`src/rtl/alarm_pkg.sv`:
```
// Shared types and default timing constants for the alarm buzzer controller.
// All durations are in seconds because the controller runs on the 1 Hz pulse clock.
package alarm_pkg;

    typedef enum logic [1:0] {
        IDLE,
        RING,
        SNOOZE
    } buzz_st_t;

    localparam int RING_SEC_D   = 60;
    localparam int SNOOZE_SEC_D = 300;
    localparam int MAX_SNOOZE_D = 3;

endpackage

```
`src/rtl/alarm_buzz_ctrl_sec_down_ct.sv`:
```
// Loadable seconds down-counter: load presets N-1, en counts down and stops at zero.
module sec_down_ct #(
    parameter  int N = 300,
    localparam int W = $clog2(N + 1)
) (
    input  logic         clk,
    input  logic         rst,
    input  logic         load,
    input  logic         en,
    output logic [W-1:0] ct_out,
    output logic         zero
);

    logic [W-1:0] ct_reg;

    always_ff @(posedge clk or posedge rst) begin
        if (rst) begin
            ct_reg <= '0;
        end else if (load) begin
            ct_reg <= W'(N - 1);
        end else if (en && (ct_reg != '0)) begin
            ct_reg <= ct_reg - 1'b1;
        end
    end

    assign ct_out = ct_reg;
    assign zero   = (ct_reg == '0);

endmodule

```
`src/rtl/alarm_buzz_ctrl.sv`:
```
// Converts the raw alarm-match level into a bounded ring sequence with timed snoozes and stop.
// Rising-edge triggered so a stopped alarm cannot re-fire within the same matching minute.
module alarm_buzz_ctrl
    import alarm_pkg::*;
#(
    parameter  int RING_SEC   = RING_SEC_D,
    parameter  int SNOOZE_SEC = SNOOZE_SEC_D,
    parameter  int MAX_SNOOZE = MAX_SNOOZE_D,
    localparam int SL_W       = $clog2(SNOOZE_SEC + 1),
    localparam int SU_W       = $clog2(MAX_SNOOZE + 1)
) (
    input  logic            clk,
    input  logic            rst,
    input  logic            buzz_req,
    input  logic            alarm_on,
    input  logic            snooze,
    input  logic            stop,
    output logic            buzz,
    output logic            snoozing,
    output logic [SL_W-1:0] snooze_left,
    output logic [SU_W-1:0] snoozes_used
);

    localparam int RC_W = (RING_SEC > 1) ? $clog2(RING_SEC) : 1;

    buzz_st_t        state_reg, state_next;
    logic [RC_W-1:0] ring_ct_reg, ring_ct_next;
    logic [SU_W-1:0] snz_used_reg, snz_used_next;
    logic            req_d_reg;
    logic            trigger;
    logic            snz_load, snz_en, snz_zero;
    logic [SL_W-1:0] snz_ct;

    sec_down_ct #(.N(SNOOZE_SEC)) u_snz_ct (
        .clk    (clk),
        .rst    (rst),
        .load   (snz_load),
        .en     (snz_en),
        .ct_out (snz_ct),
        .zero   (snz_zero)
    );

    // req_d resets high so a level already present at reset release is not seen as an edge.
    assign trigger = buzz_req & ~req_d_reg;

    always_ff @(posedge clk or posedge rst) begin
        if (rst) begin
            state_reg    <= IDLE;
            ring_ct_reg  <= '0;
            snz_used_reg <= '0;
            req_d_reg    <= 1'b1;
        end else begin
            state_reg    <= state_next;
            ring_ct_reg  <= ring_ct_next;
            snz_used_reg <= snz_used_next;
            req_d_reg    <= buzz_req;
        end
    end

    always_comb begin
        state_next    = state_reg;
        ring_ct_next  = ring_ct_reg;
        snz_used_next = snz_used_reg;
        snz_load      = 1'b0;
        snz_en        = 1'b0;
        case (state_reg)
            IDLE: begin
                if (trigger && alarm_on) begin
                    state_next    = RING;
                    ring_ct_next  = '0;
                    snz_used_next = '0;
                end
            end
            RING: begin
                if (stop || !alarm_on) begin
                    state_next = IDLE;
                end else if (snooze && (snz_used_reg < SU_W'(MAX_SNOOZE))) begin
                    state_next    = SNOOZE;
                    snz_load      = 1'b1;
                    snz_used_next = snz_used_reg + 1'b1;
                end else if (ring_ct_reg == RC_W'(RING_SEC - 1)) begin
                    state_next = IDLE;
                end else begin
                    ring_ct_next = ring_ct_reg + 1'b1;
                end
            end
            SNOOZE: begin
                if (stop || !alarm_on) begin
                    state_next = IDLE;
                end else if (snz_zero) begin
                    state_next   = RING;
                    ring_ct_next = '0;
                end else begin
                    snz_en = 1'b1;
                end
            end
            default: state_next = IDLE;
        endcase
    end

    // Moore outputs straight from registered state, so async reset clears them immediately.
    assign buzz         = (state_reg == RING);
    assign snoozing     = (state_reg == SNOOZE);
    assign snooze_left  = (state_reg == SNOOZE) ? snz_ct : '0;
    assign snoozes_used = snz_used_reg;

endmodule

```
`config.mk`:
```
export PLATFORM = ihp-sg13g2
export DESIGN_NAME = alarm_buzz_ctrl
export DESIGN_NICKNAME = d
export VERILOG_FILES = /design/src/rtl/alarm_pkg.sv /design/src/rtl/alarm_buzz_ctrl_sec_down_ct.sv /design/src/rtl/alarm_buzz_ctrl.sv
export SDC_FILE = /design/constraint.sdc
export NUM_CORES = 1
export LEC_CHECK = 0
export ABC_AREA = 0
export BUFFER_PORTS_ARGS = -buffer_cell sg13g2_buf_2
export CORE_AREA = 20 20 83 86
export CTS_BUF_LIST = sg13g2_buf_16
export CTS_CLUSTER_DIAMETER = 200
export DETAILED_ROUTE_END_ITERATION = 8
export DIE_AREA = 0 0 103 106
export GPL_TIMING_DRIVEN = 0
export PLACE_DENSITY = 0.75
export SYNTH_ARGS = -nofsm -noshare
export SYNTH_HDL_FRONTEND = slang
export SYNTH_SLANG_ARGS = --single-unit
```
`constraint.sdc`:
```
create_clock -name clk -period 1.4 [get_ports clk]
set_input_delay 0.21 -clock clk [delete_from_list [all_inputs] [get_ports clk]]
set_output_delay 0.21 -clock clk [all_outputs]
set_load 0.01 [all_outputs]
```
==> results.py, run 1 <==
metrics = {
    "timing": {
        "worst_slack_ns": 0.140,
        "drv_fanout": 0,
        "hold_slack_ns": 0.195,
        "fin_worst_skew_ns": 0.00145,
        "tightestPinTransition_ns": 0.247,
        "rsz0062_at_grt": "false",
        "setup_viol": 0,
        "drv_slew": 0,
        "finalSetupTns_ns": 0,
        "min_period_over_period_pct": 90.0,
        "min_period_ns": 1.26,
        "final_hold_viol_count": 0,
        "slew-limit-headroom_pct": 90.1,
        "fmax_mhz": 793,
    },
    "worst_setup_path": {
        "crit_required_ns": 1.41,
        "startpoint": "state_reg[0]$_DFFE_PP0P_",
        "critPathCaptureType": "register",
        "reg2reg_depth": 7,
        "rr_startpoint": "state_reg[0]$_DFFE_PP0P_",
        "r2r_setup_slack_ns": 0.14,
        "critPathCapture": "u_snz_ct.ct_out[7]$_DFFE_PP0P_",
        "crit_path_start_kind": "register",
        "crit_type": "register to register",
        "r2r_end": "u_snz_ct.ct_out[7]$_DFFE_PP0P_",
        "worstPathArrival_ns": 1.28,
        "cp_max_fo": 8,
    },
    "power": {
        "total_leakage_power_nw": 102,
        "power_density_mw_per_mm2": 775,
        "ir_drop_uv": 4950,
        "power_w": 0.00183,
    },
    "logic_synthesis": {
        "yosys_register_bits": 20,
        "synth.area.top_cells": "dfrbpq_1 (51%), a21oi_1 (4.8%), o21ai_1 (4.8%)",
        "synthCells": 122,
        "syn_area_mm2": 0.00191,
        "yosysMostFrequentCell": "dfrbpq_1",
        "synth_top_area_share_pct": 51.4,
        "synth-warning-count": 1,
        "synthesis.nets": 128,
        "synth_cell_type_count": 24,
        "synth_common_cells": "dfrbpq_1 (20), inv_1 (14), a21oi_1 (10), nand2_1 (10), o21ai_1 (10)",
        "ys_seq_area_share_pct": 51.4,
        "synth_top_cell_by_area": "dfrbpq_1",
        "syn_area_per_cell_um2": 15.6,
        "synth-main-ff-cell": "dfrbpq_1",
    },
    "floorplan": {
        "dieArea_mm2": 0.0109,
        "ios": 19,
        "coreArea_mm2": 0.00377,
        "taps": 0,
        "initial_core_util_pct": 50.5,
        "rows": 16,
        "die_h_um": 106,
        "die_x_um": 103,
    },
    "grt": {
        "grt_pass1_vias": 932,
        "grt-ovfl-total": 0,
        "grt_max_degree": 9,
        "grt_pass1_wl_um": 5620,
        "antenna_found_initial": 0,
        "grtUsageTotal_pct": 4.74,
    },
    "clock_tree": {
        "cts_root_buf": "buf_16",
        "ctsHtreeMaxLevel": 2,
        "clkTransAtPathRegs_ns": 0.02,
        "clockBufferDepth": 2,
        "numCtsBuffers": 5,
        "cts_tree": "built",
        "cts_hold_buf": 0,
        "cts_num_sinks": 20,
        "insertion_delay_ns": 0.13,
    },
    "routing": {
        "wire_per_inst_um": 22.8,
        "wl_metal3_um": 1470,
        "dr.first_iter.drc_count": 68,
        "drtAntennaViolNets": 0,
        "dr.pass1.iters": 4,
        "wl_metal2_um": 1900,
        "via_per_inst": 6.35,
        "drt_wl_total_um": 3510,
        "routed-wl-metal4_um": 136,
        "via_count": 978,
        "drc": 0,
    },
    "min_path": {
        "hp-class": "primary input to register",
    },
    "flow_run": {
        "max-cap-violations": 0,
    },
    "finish": {
        "area_growth_syn_to_layout_pct": 24.0,
        "insertedDiodeCount": 0,
        "fillers": 202,
        "drive_above_1_share_pct": 16.9,
        "multi_input_area_um2": 827,
        "fin_nets": 162,
        "seq_area_um2": 980,
        "largest_reg_flops": 9,
        "fin_util_pct": 62.6,
    },
    "place": {
        "post-place-ws_ns": 0.0896,
        "place_congestion": 0.473,
        "hpwl_um": 2620,
        "port_buffers": 18,
    },
    "run_status": {
        "status": "complete, no violations",
    },
}
-- critical path, stage by stage, from the launching register on --
cell      delay (ns)
dfrbpq_1        0.19
nand2b_1        0.17
inv_1           0.10
buf_2           0.14
nand4_1         0.16
or3_1           0.18
o21ai_1         0.10
and2_1          0.11
-- how the worst min path moves through the flow --
stage / start / to / slack (ns) / cells after the start
6_report: buzz_req / req_d_reg$_DFF_PP1_ / 0.19 / 2
5_1_grt: buzz_req / req_d_reg$_DFF_PP1_ / 0.20 / 2
4_1_cts: buzz_req / req_d_reg$_DFF_PP1_ / 0.19 / 2
3_5_place_dp: snoozes_used[1]$_DFFE_PP0P_ / snoozes_used[1]$_DFFE_PP0P_ / 0.30 / 2
3_3_place_gp: snoozes_used[1]$_DFFE_PP0P_ / snoozes_used[1]$_DFFE_PP0P_ / 0.28 / 2
2_1_floorplan: buzz_req / req_d_reg$_DFF_PP1_ / 0.26 / 1
-- metrics by stage --
step | cell area [µm²] | cells
2_1_floorplan | 1910 | 122
3_3_place_gp | 2070 | 140
3_5_place_dp | 2100 | 145
4_1_cts | 2330 | 150
5_1_grt | 2360 | 154
6_report | 2360 | 154
-- cells in the final DEF, fill, tap and decap left out --
cell	Yosys	routed
a22oi_1	3	3
buf_4	1	1
nand3_1	8	8
nor2b_1	1	1
or3_1	2	2
nor2_1	8	8
and4_1	1	1
and2_1	8	8
nand3b_1	3	3
buf_16	0	5
nand4_1	3	3
a21o_1	2	2
nor3_1	5	5
or2_1	2	2
dfrbpq_1	20	20
buf_2	0	19
inv_1	14	14
buf_1	1	9
o21ai_1	10	10
and3_1	1	1
nor4_1	3	3
nand2b_1	2	2
nor4_2	1	1
xor2_1	3	3
a21oi_1	10	10
nand2_1	10	10
-- logic make-up after synthesis --
kind of cell,after synthesis,share of synthesized area [%]
and+or+nand+nor,58,28.6
DFF,20,51.4
AOI/OAI and AO/OA,25,12.6
buffers and inverters,16,5.14
xor gates and xnor gates,3,2.29
-- final cells by class --
type	instances	area share (%)
sequential	20	41.5
inverter	14	3.23
timing repair buffer	27	9.75
clock buffer	5	9.60
buffer	2	0.922
multi-input combinational	86	35.0
-- metal layers --
layer | global-route usage, % | share of wire, % | up-vias
Metal2 | 12.9 | 54 | 443
Metal4 | 0 | 3.9 | 0
Metal1 | - | - | 500
Metal3 | 6.98 | 42 | 35
Metal5 | 0 | 0 | -
-- power breakdown --
| group | switching [W] | internal (W) |
|---|---|---|
| registers | 0.0000707 | 0.000908 |
| logic | 0.0000837 | 0.0000710 |
| clock network | 0.000177 | 0.000519 |
-- what timing repair did --
action,4_1_cts,5_1_grt
endpoints found under the setup margin,0,6
setup buffers,0,4
hold endpoints to repair,0,0
resized for setup,0,1
No activity file was read; power rests on OpenSTA's default activity.
==> run 2: changes to the inputs <==
--- a/config.mk
+++ b/config.mk
@@ -13,7 +13,7 @@
 export DETAILED_ROUTE_END_ITERATION = 8
 export DIE_AREA = 0 0 103 106
 export GPL_TIMING_DRIVEN = 0
-export PLACE_DENSITY = 0.75
+export PLACE_DENSITY = 0.72
 export SYNTH_ARGS = -nofsm -noshare
 export SYNTH_HDL_FRONTEND = slang
 export SYNTH_SLANG_ARGS = --single-unit
==> results.py, run 2 (synthesis results as in run 1) <==
metrics = {
    "timing": {
        "slew-limit-headroom_pct": 89.8,
        "hold_slack_ns": 0.197,
        "tightestPinTransition_ns": 0.257,
        "rsz0062_at_grt": "false",
        "min_period_over_period_pct": 89.4,
        "fmax_mhz": 799,
        "drv_fanout": 0,
        "final_hold_viol_count": 0,
        "fin_worst_skew_ns": 0.000783,
        "finalSetupTns_ns": 0,
        "min_period_ns": 1.25,
        "setup_viol": 0,
        "drv_slew": 0,
    },
    "clock_tree": {
        "ctsHtreeMaxLevel": 2,
        "numCtsBuffers": 5,
        "cts_num_sinks": 20,
        "clkTransAtPathRegs_ns": 0.02,
        "cts_tree": "built",
        "cts_hold_buf": 0,
        "post-cts-setup-buffer-count": 0,
        "cts_root_buf": "buf_16",
        "insertion_delay_ns": 0.13,
        "clockBufferDepth": 2,
        "cts_resized": 0,
    },
    "grt": {
        "grt_max_degree": 9,
        "grt_pass1_wl_um": 5520,
        "grt-ovfl-total": 0,
        "grtUsageTotal_pct": 4.71,
        "grt_pass1_vias": 905,
        "antenna_found_initial": 0,
    },
    "finish": {
        "final_common_cell": "dfrbpq_1",
        "area_growth_syn_to_layout_pct": 24.0,
        "drive_above_1_share_pct": 16.9,
        "insertedDiodeCount": 0,
        "fin_nets": 162,
        "largest_reg_flops": 9,
        "mostFrequentLayoutCells": "dfrbpq_1 (20), buf_2 (19), inv_1 (14)",
    },
    "power": {
        "clkPwrFrac_pct": 37.8,
        "power_density_mw_per_mm2": 772,
        "total_leakage_power_nw": 104,
        "ir_drop_uv": 4860,
        "power.share.sequential_pct": 53.6,
        "switching_share_pct": 17.9,
        "p_int_w": 0.00150,
        "p_comb_share_pct": 8.5,
        "p_sw_w": 0.000326,
    },
    "floorplan": {
        "die_h_um": 106,
        "initial_core_util_pct": 50.5,
        "dieArea_mm2": 0.0109,
        "taps": 0,
        "coreArea_mm2": 0.00377,
        "rows": 16,
        "die_x_um": 103,
        "ios": 19,
    },
    "routing": {
        "routed-wl-metal4_um": 103,
        "wl_metal2_um": 1810,
        "wire_per_inst_um": 22.8,
        "drc": 0,
        "dr.first_iter.drc_count": 95,
        "via_count": 942,
        "via_per_inst": 6.12,
        "dr.pass1.iters": 4,
        "drtAntennaViolNets": 0,
        "top_layer_used": "Metal4",
        "drt_wl_total_um": 3510,
        "wl_metal3_um": 1600,
    },
    "worst_setup_path": {
        "crit_type": "register to register",
        "cpLargestDelayFamily": "simple AND/OR/NAND/NOR gates",
        "slowest_stage": "dfrbpq_1",
        "critPathCaptureType": "register",
        "crit_path_start_kind": "register",
        "crit_required_ns": 1.42,
        "r2r_setup_slack_ns": 0.15,
        "cp_max_fo": 8,
        "path_buf_inv": 2,
        "worstPathArrival_ns": 1.27,
        "crit_chain": "nand2b_1 -> inv_1 -> buf_1 -> nand4_1 -> or3_1 -> o21ai_1 -> and2_1",
        "cpPeakStageDelay_ns": 0.19,
    },
    "min_path": {
        "hp-class": "primary input to register",
    },
    "run_status": {
        "status": "complete, no violations",
    },
    "place": {
        "hpwl_um": 2710,
        "port_buffers": 18,
        "place_congestion": 0.505,
    },
    "flow_run": {
        "max-cap-violations": 0,
    },
}
run 2: final timing paths:
path	startpoint	to	cells after the start
max	state_reg[0]$_DFFE_PP0P_	u_snz_ct.ct_out[7]$_DFFE_PP0P_	7
min	buzz_req	req_d_reg$_DFF_PP1_	2
max reg2reg	state_reg[0]$_DFFE_PP0P_	u_snz_ct.ct_out[7]$_DFFE_PP0P_	7
min reg2reg	snoozes_used[1]$_DFFE_PP0P_	snoozes_used[1]$_DFFE_PP0P_	2
max in group asynchronous	rst	req_d_reg$_DFF_PP1_	4
min in group asynchronous	rst	u_snz_ct.ct_out[7]$_DFFE_PP0P_	2
run 2: cell type report:
type                    count  area, µm²
repair buffers             27        230
plain buffers               2       21.8
flip-flops and latches     20        980
fillers                   194       1410
clock buffers               5        227
multi-input cells          86        827
inverters                  14       76.2
run 2: worst reg2reg max path: stages (launching register included):
cell and delay (ns):
dfrbpq_1 0.19, nand2b_1 0.15, inv_1 0.09, buf_1 0.18
nand4_1 0.17, or3_1 0.17, o21ai_1 0.09, and2_1 0.10
run 2: power groups by stage:
stage          sequential [W]  clock, W  combinational [W]
6_report             0.000978  0.000690           0.000155
5_1_grt              0.000991  0.000718           0.000176
3_3_place_gp         0.000979         0           0.000146
2_1_floorplan        0.000965         0           0.000115
4_1_cts              0.000978  0.000700           0.000154
3_5_place_dp         0.000983         0           0.000152
run 2: through the flow:
| stage | util [%] | instances | total power [W] | instance area [µm²] | setup WS (ns) |
|---|---|---|---|---|---|
| after floorplan | - | 122 | 0.00108 | 1910 | 0.256 |
| after global placement | 54.8 | 140 | 0.00112 | 2070 | 0.117 |
| after detailed placement | 55.8 | 145 | 0.00114 | 2100 | 0.121 |
| after CTS | 61.8 | 150 | 0.00183 | 2330 | 0.112 |
| after global routing | 62.6 | 154 | 0.00188 | 2360 | 0.0132 |
| final | 62.6 | 154 | 0.00182 | 2360 | 0.148 |
run 2: routing by layer:
metal   vias up  GRT usage (%)
Metal3       16           7.18
Metal2      422           12.5
Metal5        -              0
Metal1      504              -
Metal4        0              0
==> run 3: changes to the inputs <==
--- a/config.mk
+++ b/config.mk
@@ -13,7 +13,7 @@
 export DETAILED_ROUTE_END_ITERATION = 8
 export DIE_AREA = 0 0 103 106
 export GPL_TIMING_DRIVEN = 0
-export PLACE_DENSITY = 0.72
+export PLACE_DENSITY_LB_ADDON = 0.1
 export SYNTH_ARGS = -nofsm -noshare
 export SYNTH_HDL_FRONTEND = slang
 export SYNTH_SLANG_ARGS = --single-unit
==> results.py, run 3 (synthesis results as in run 1) <==
metrics = {
    "min_path": {
        "min_from": "buzz_req",
        "hp-class": "primary input to register",
        "hold_depth": 2,
    },
    "place": {
        "post-place-ws_ns": 0.0960,
        "hpwl_um": 2630,
        "port_buffers": 18,
        "place_congestion": 0.496,
    },
    "clock_tree": {
        "ctsHtreeMaxLevel": 2,
        "clockBufferDepth": 2,
        "numCtsBuffers": 5,
        "cts_root_buf": "buf_16",
        "post-cts-setup-buffer-count": 0,
        "insertion_delay_ns": 0.13,
        "cts_hold_buf": 0,
        "cts_resized": 0,
        "cts_num_sinks": 20,
        "cts_tree": "built",
        "clkTransAtPathRegs_ns": 0.02,
    },
    "timing": {
        "min_period_over_period_pct": 90.3,
        "final_hold_viol_count": 0,
        "slew-limit-headroom_pct": 90.0,
        "min_period_ns": 1.26,
        "setup_viol": 0,
        "tightestPinTransition_ns": 0.250,
        "fin_worst_skew_ns": 0.00125,
        "fmax_mhz": 791,
        "drv_fanout": 0,
        "worst_slack_ns": 0.135,
        "rsz0062_at_grt": "false",
        "finalSetupTns_ns": 0,
        "drv_slew": 0,
    },
    "finish": {
        "fin_nets": 161,
        "largest_reg_flops": 9,
        "final_common_cell": "dfrbpq_1",
        "drive_above_1_share_pct": 16.3,
        "mostFrequentLayoutCells": "dfrbpq_1 (20), buf_2 (18), inv_1 (14)",
        "fillers": 197,
        "insertedDiodeCount": 0,
        "area_growth_syn_to_layout_pct": 23.5,
    },
    "routing": {
        "via_per_inst": 6.27,
        "wire_per_inst_um": 23.3,
        "via_count": 959,
        "dr.pass1.iters": 4,
        "drtAntennaViolNets": 0,
        "drc": 0,
        "dr.first_iter.drc_count": 67,
        "drt_wl_total_um": 3560,
    },
    "grt": {
        "grtUsageTotal_pct": 5.06,
        "grt-ovfl-total": 0,
        "grt_max_degree": 9,
        "antenna_found_initial": 0,
        "grt_pass1_vias": 918,
        "grt_pass1_wl_um": 5770,
    },
    "power": {
        "power_density_mw_per_mm2": 779,
        "p_comb_share_pct": 8.5,
        "total_leakage_power_nw": 104,
        "p_int_w": 0.00150,
        "switching_share_pct": 18.3,
        "ir_drop_uv": 6150,
        "clkPwrFrac_pct": 38.1,
        "power.share.sequential_pct": 53.5,
        "p_sw_w": 0.000336,
    },
    "worst_setup_path": {
        "worstPathArrival_ns": 1.28,
        "slowest_stage": "dfrbpq_1",
        "rr_startpoint": "state_reg[0]$_DFFE_PP0P_",
        "crit_chain": "nand2b_1 -> inv_1 -> buf_1 -> nand4_1 -> or3_1 -> o21ai_1 -> and2_1",
        "crit_path_start_kind": "register",
        "path_buf_inv": 2,
        "cpPeakStageDelay_ns": 0.19,
        "critPathCaptureType": "register",
        "cp_max_fo": 8,
        "crit_required_ns": 1.42,
        "crit_type": "register to register",
        "path_depth": 7,
        "startpoint": "state_reg[0]$_DFFE_PP0P_",
        "reg2reg_depth": 7,
        "cpLargestDelayFamily": "simple AND/OR/NAND/NOR gates",
    },
    "floorplan": {
        "initial_core_util_pct": 50.5,
        "ios": 19,
        "die_h_um": 106,
        "dieArea_mm2": 0.0109,
        "die_x_um": 103,
        "coreArea_mm2": 0.00377,
        "taps": 0,
        "rows": 16,
    },
    "flow_run": {
        "max-cap-violations": 0,
    },
    "run_status": {
        "status": "complete, no violations",
    },
}
## run 3: cell count changes in the layout (fill, tap and decap cells not counted)
cell   change
buf_2      -1
## run 3: cell type report
class / instances / area [µm²] / area share [%]
flip-flops and latches: 20 / 980 / 41.6
multi-input cells: 86 / 827 / 35.2
clock buffers: 5 / 227 / 9.64
repair buffers: 26 / 221 / 9.41
inverters: 14 / 76.2 / 3.24
plain buffers: 2 / 21.8 / 0.925
## run 3: worst register-to-register path: cells and delay by family, from the launching register on
| family | cells | stage delay (ns) |
|---|---|---|
| compound gates | 1 | 0.09 |
| buf+inv | 2 | 0.26 |
| flops | 1 | 0.19 |
| simple gates | 4 | 0.61 |
## run 3: power groups by stage
stage	Sequential [W]	Clock [W]	Combinational, W
after global placement	0.000982	0	0.000143
after global routing	0.000993	0.000732	0.000174
final	0.000980	0.000698	0.000155
after floorplan	0.000965	0	0.000115
after detailed placement	0.000984	0	0.000152
after CTS	0.000980	0.000706	0.000153
## run 3: path summary, 6_finish.rpt
path | endpoint | slack (ns)
min in group asynchronous | ring_ct_reg[4]$_DFFE_PP0P_ | 0.50
worst max-delay path | u_snz_ct.ct_out[7]$_DFFE_PP0P_ | 0.14
max in group asynchronous | ring_ct_reg[1]$_DFFE_PP0P_ | 0.58
worst max register to register | u_snz_ct.ct_out[7]$_DFFE_PP0P_ | 0.14
worst min-delay path | req_d_reg$_DFF_PP1_ | 0.20
worst min register to register | ring_ct_reg[4]$_DFFE_PP0P_ | 0.31
## run 3: per-stage QoR
step / hold WS [ns] / area, µm² / total power (W) / util (%) / cells
6_report: 0.195 / 2350 / 0.00183 / 62.4 / 153
5_1_grt: 0.208 / 2350 / 0.00190 / 62.4 / 153
4_1_cts: 0.189 / 2330 / 0.00184 / 61.8 / 150
3_5_place_dp: 0.300 / 2100 / 0.00114 / 55.8 / 145
3_3_place_gp: 0.287 / 2070 / 0.00113 / 54.8 / 140
2_1_floorplan: 0.261 / 1910 / 0.00108 / - / 122
## run 3: routing by layer
layer   up-vias  GRT usage [%]  wire, µm
Metal5        -              0         0
Metal4        0              0        71
Metal3       14           7.77      1590
Metal2      445           13.3      1890
Metal1      500              -         -
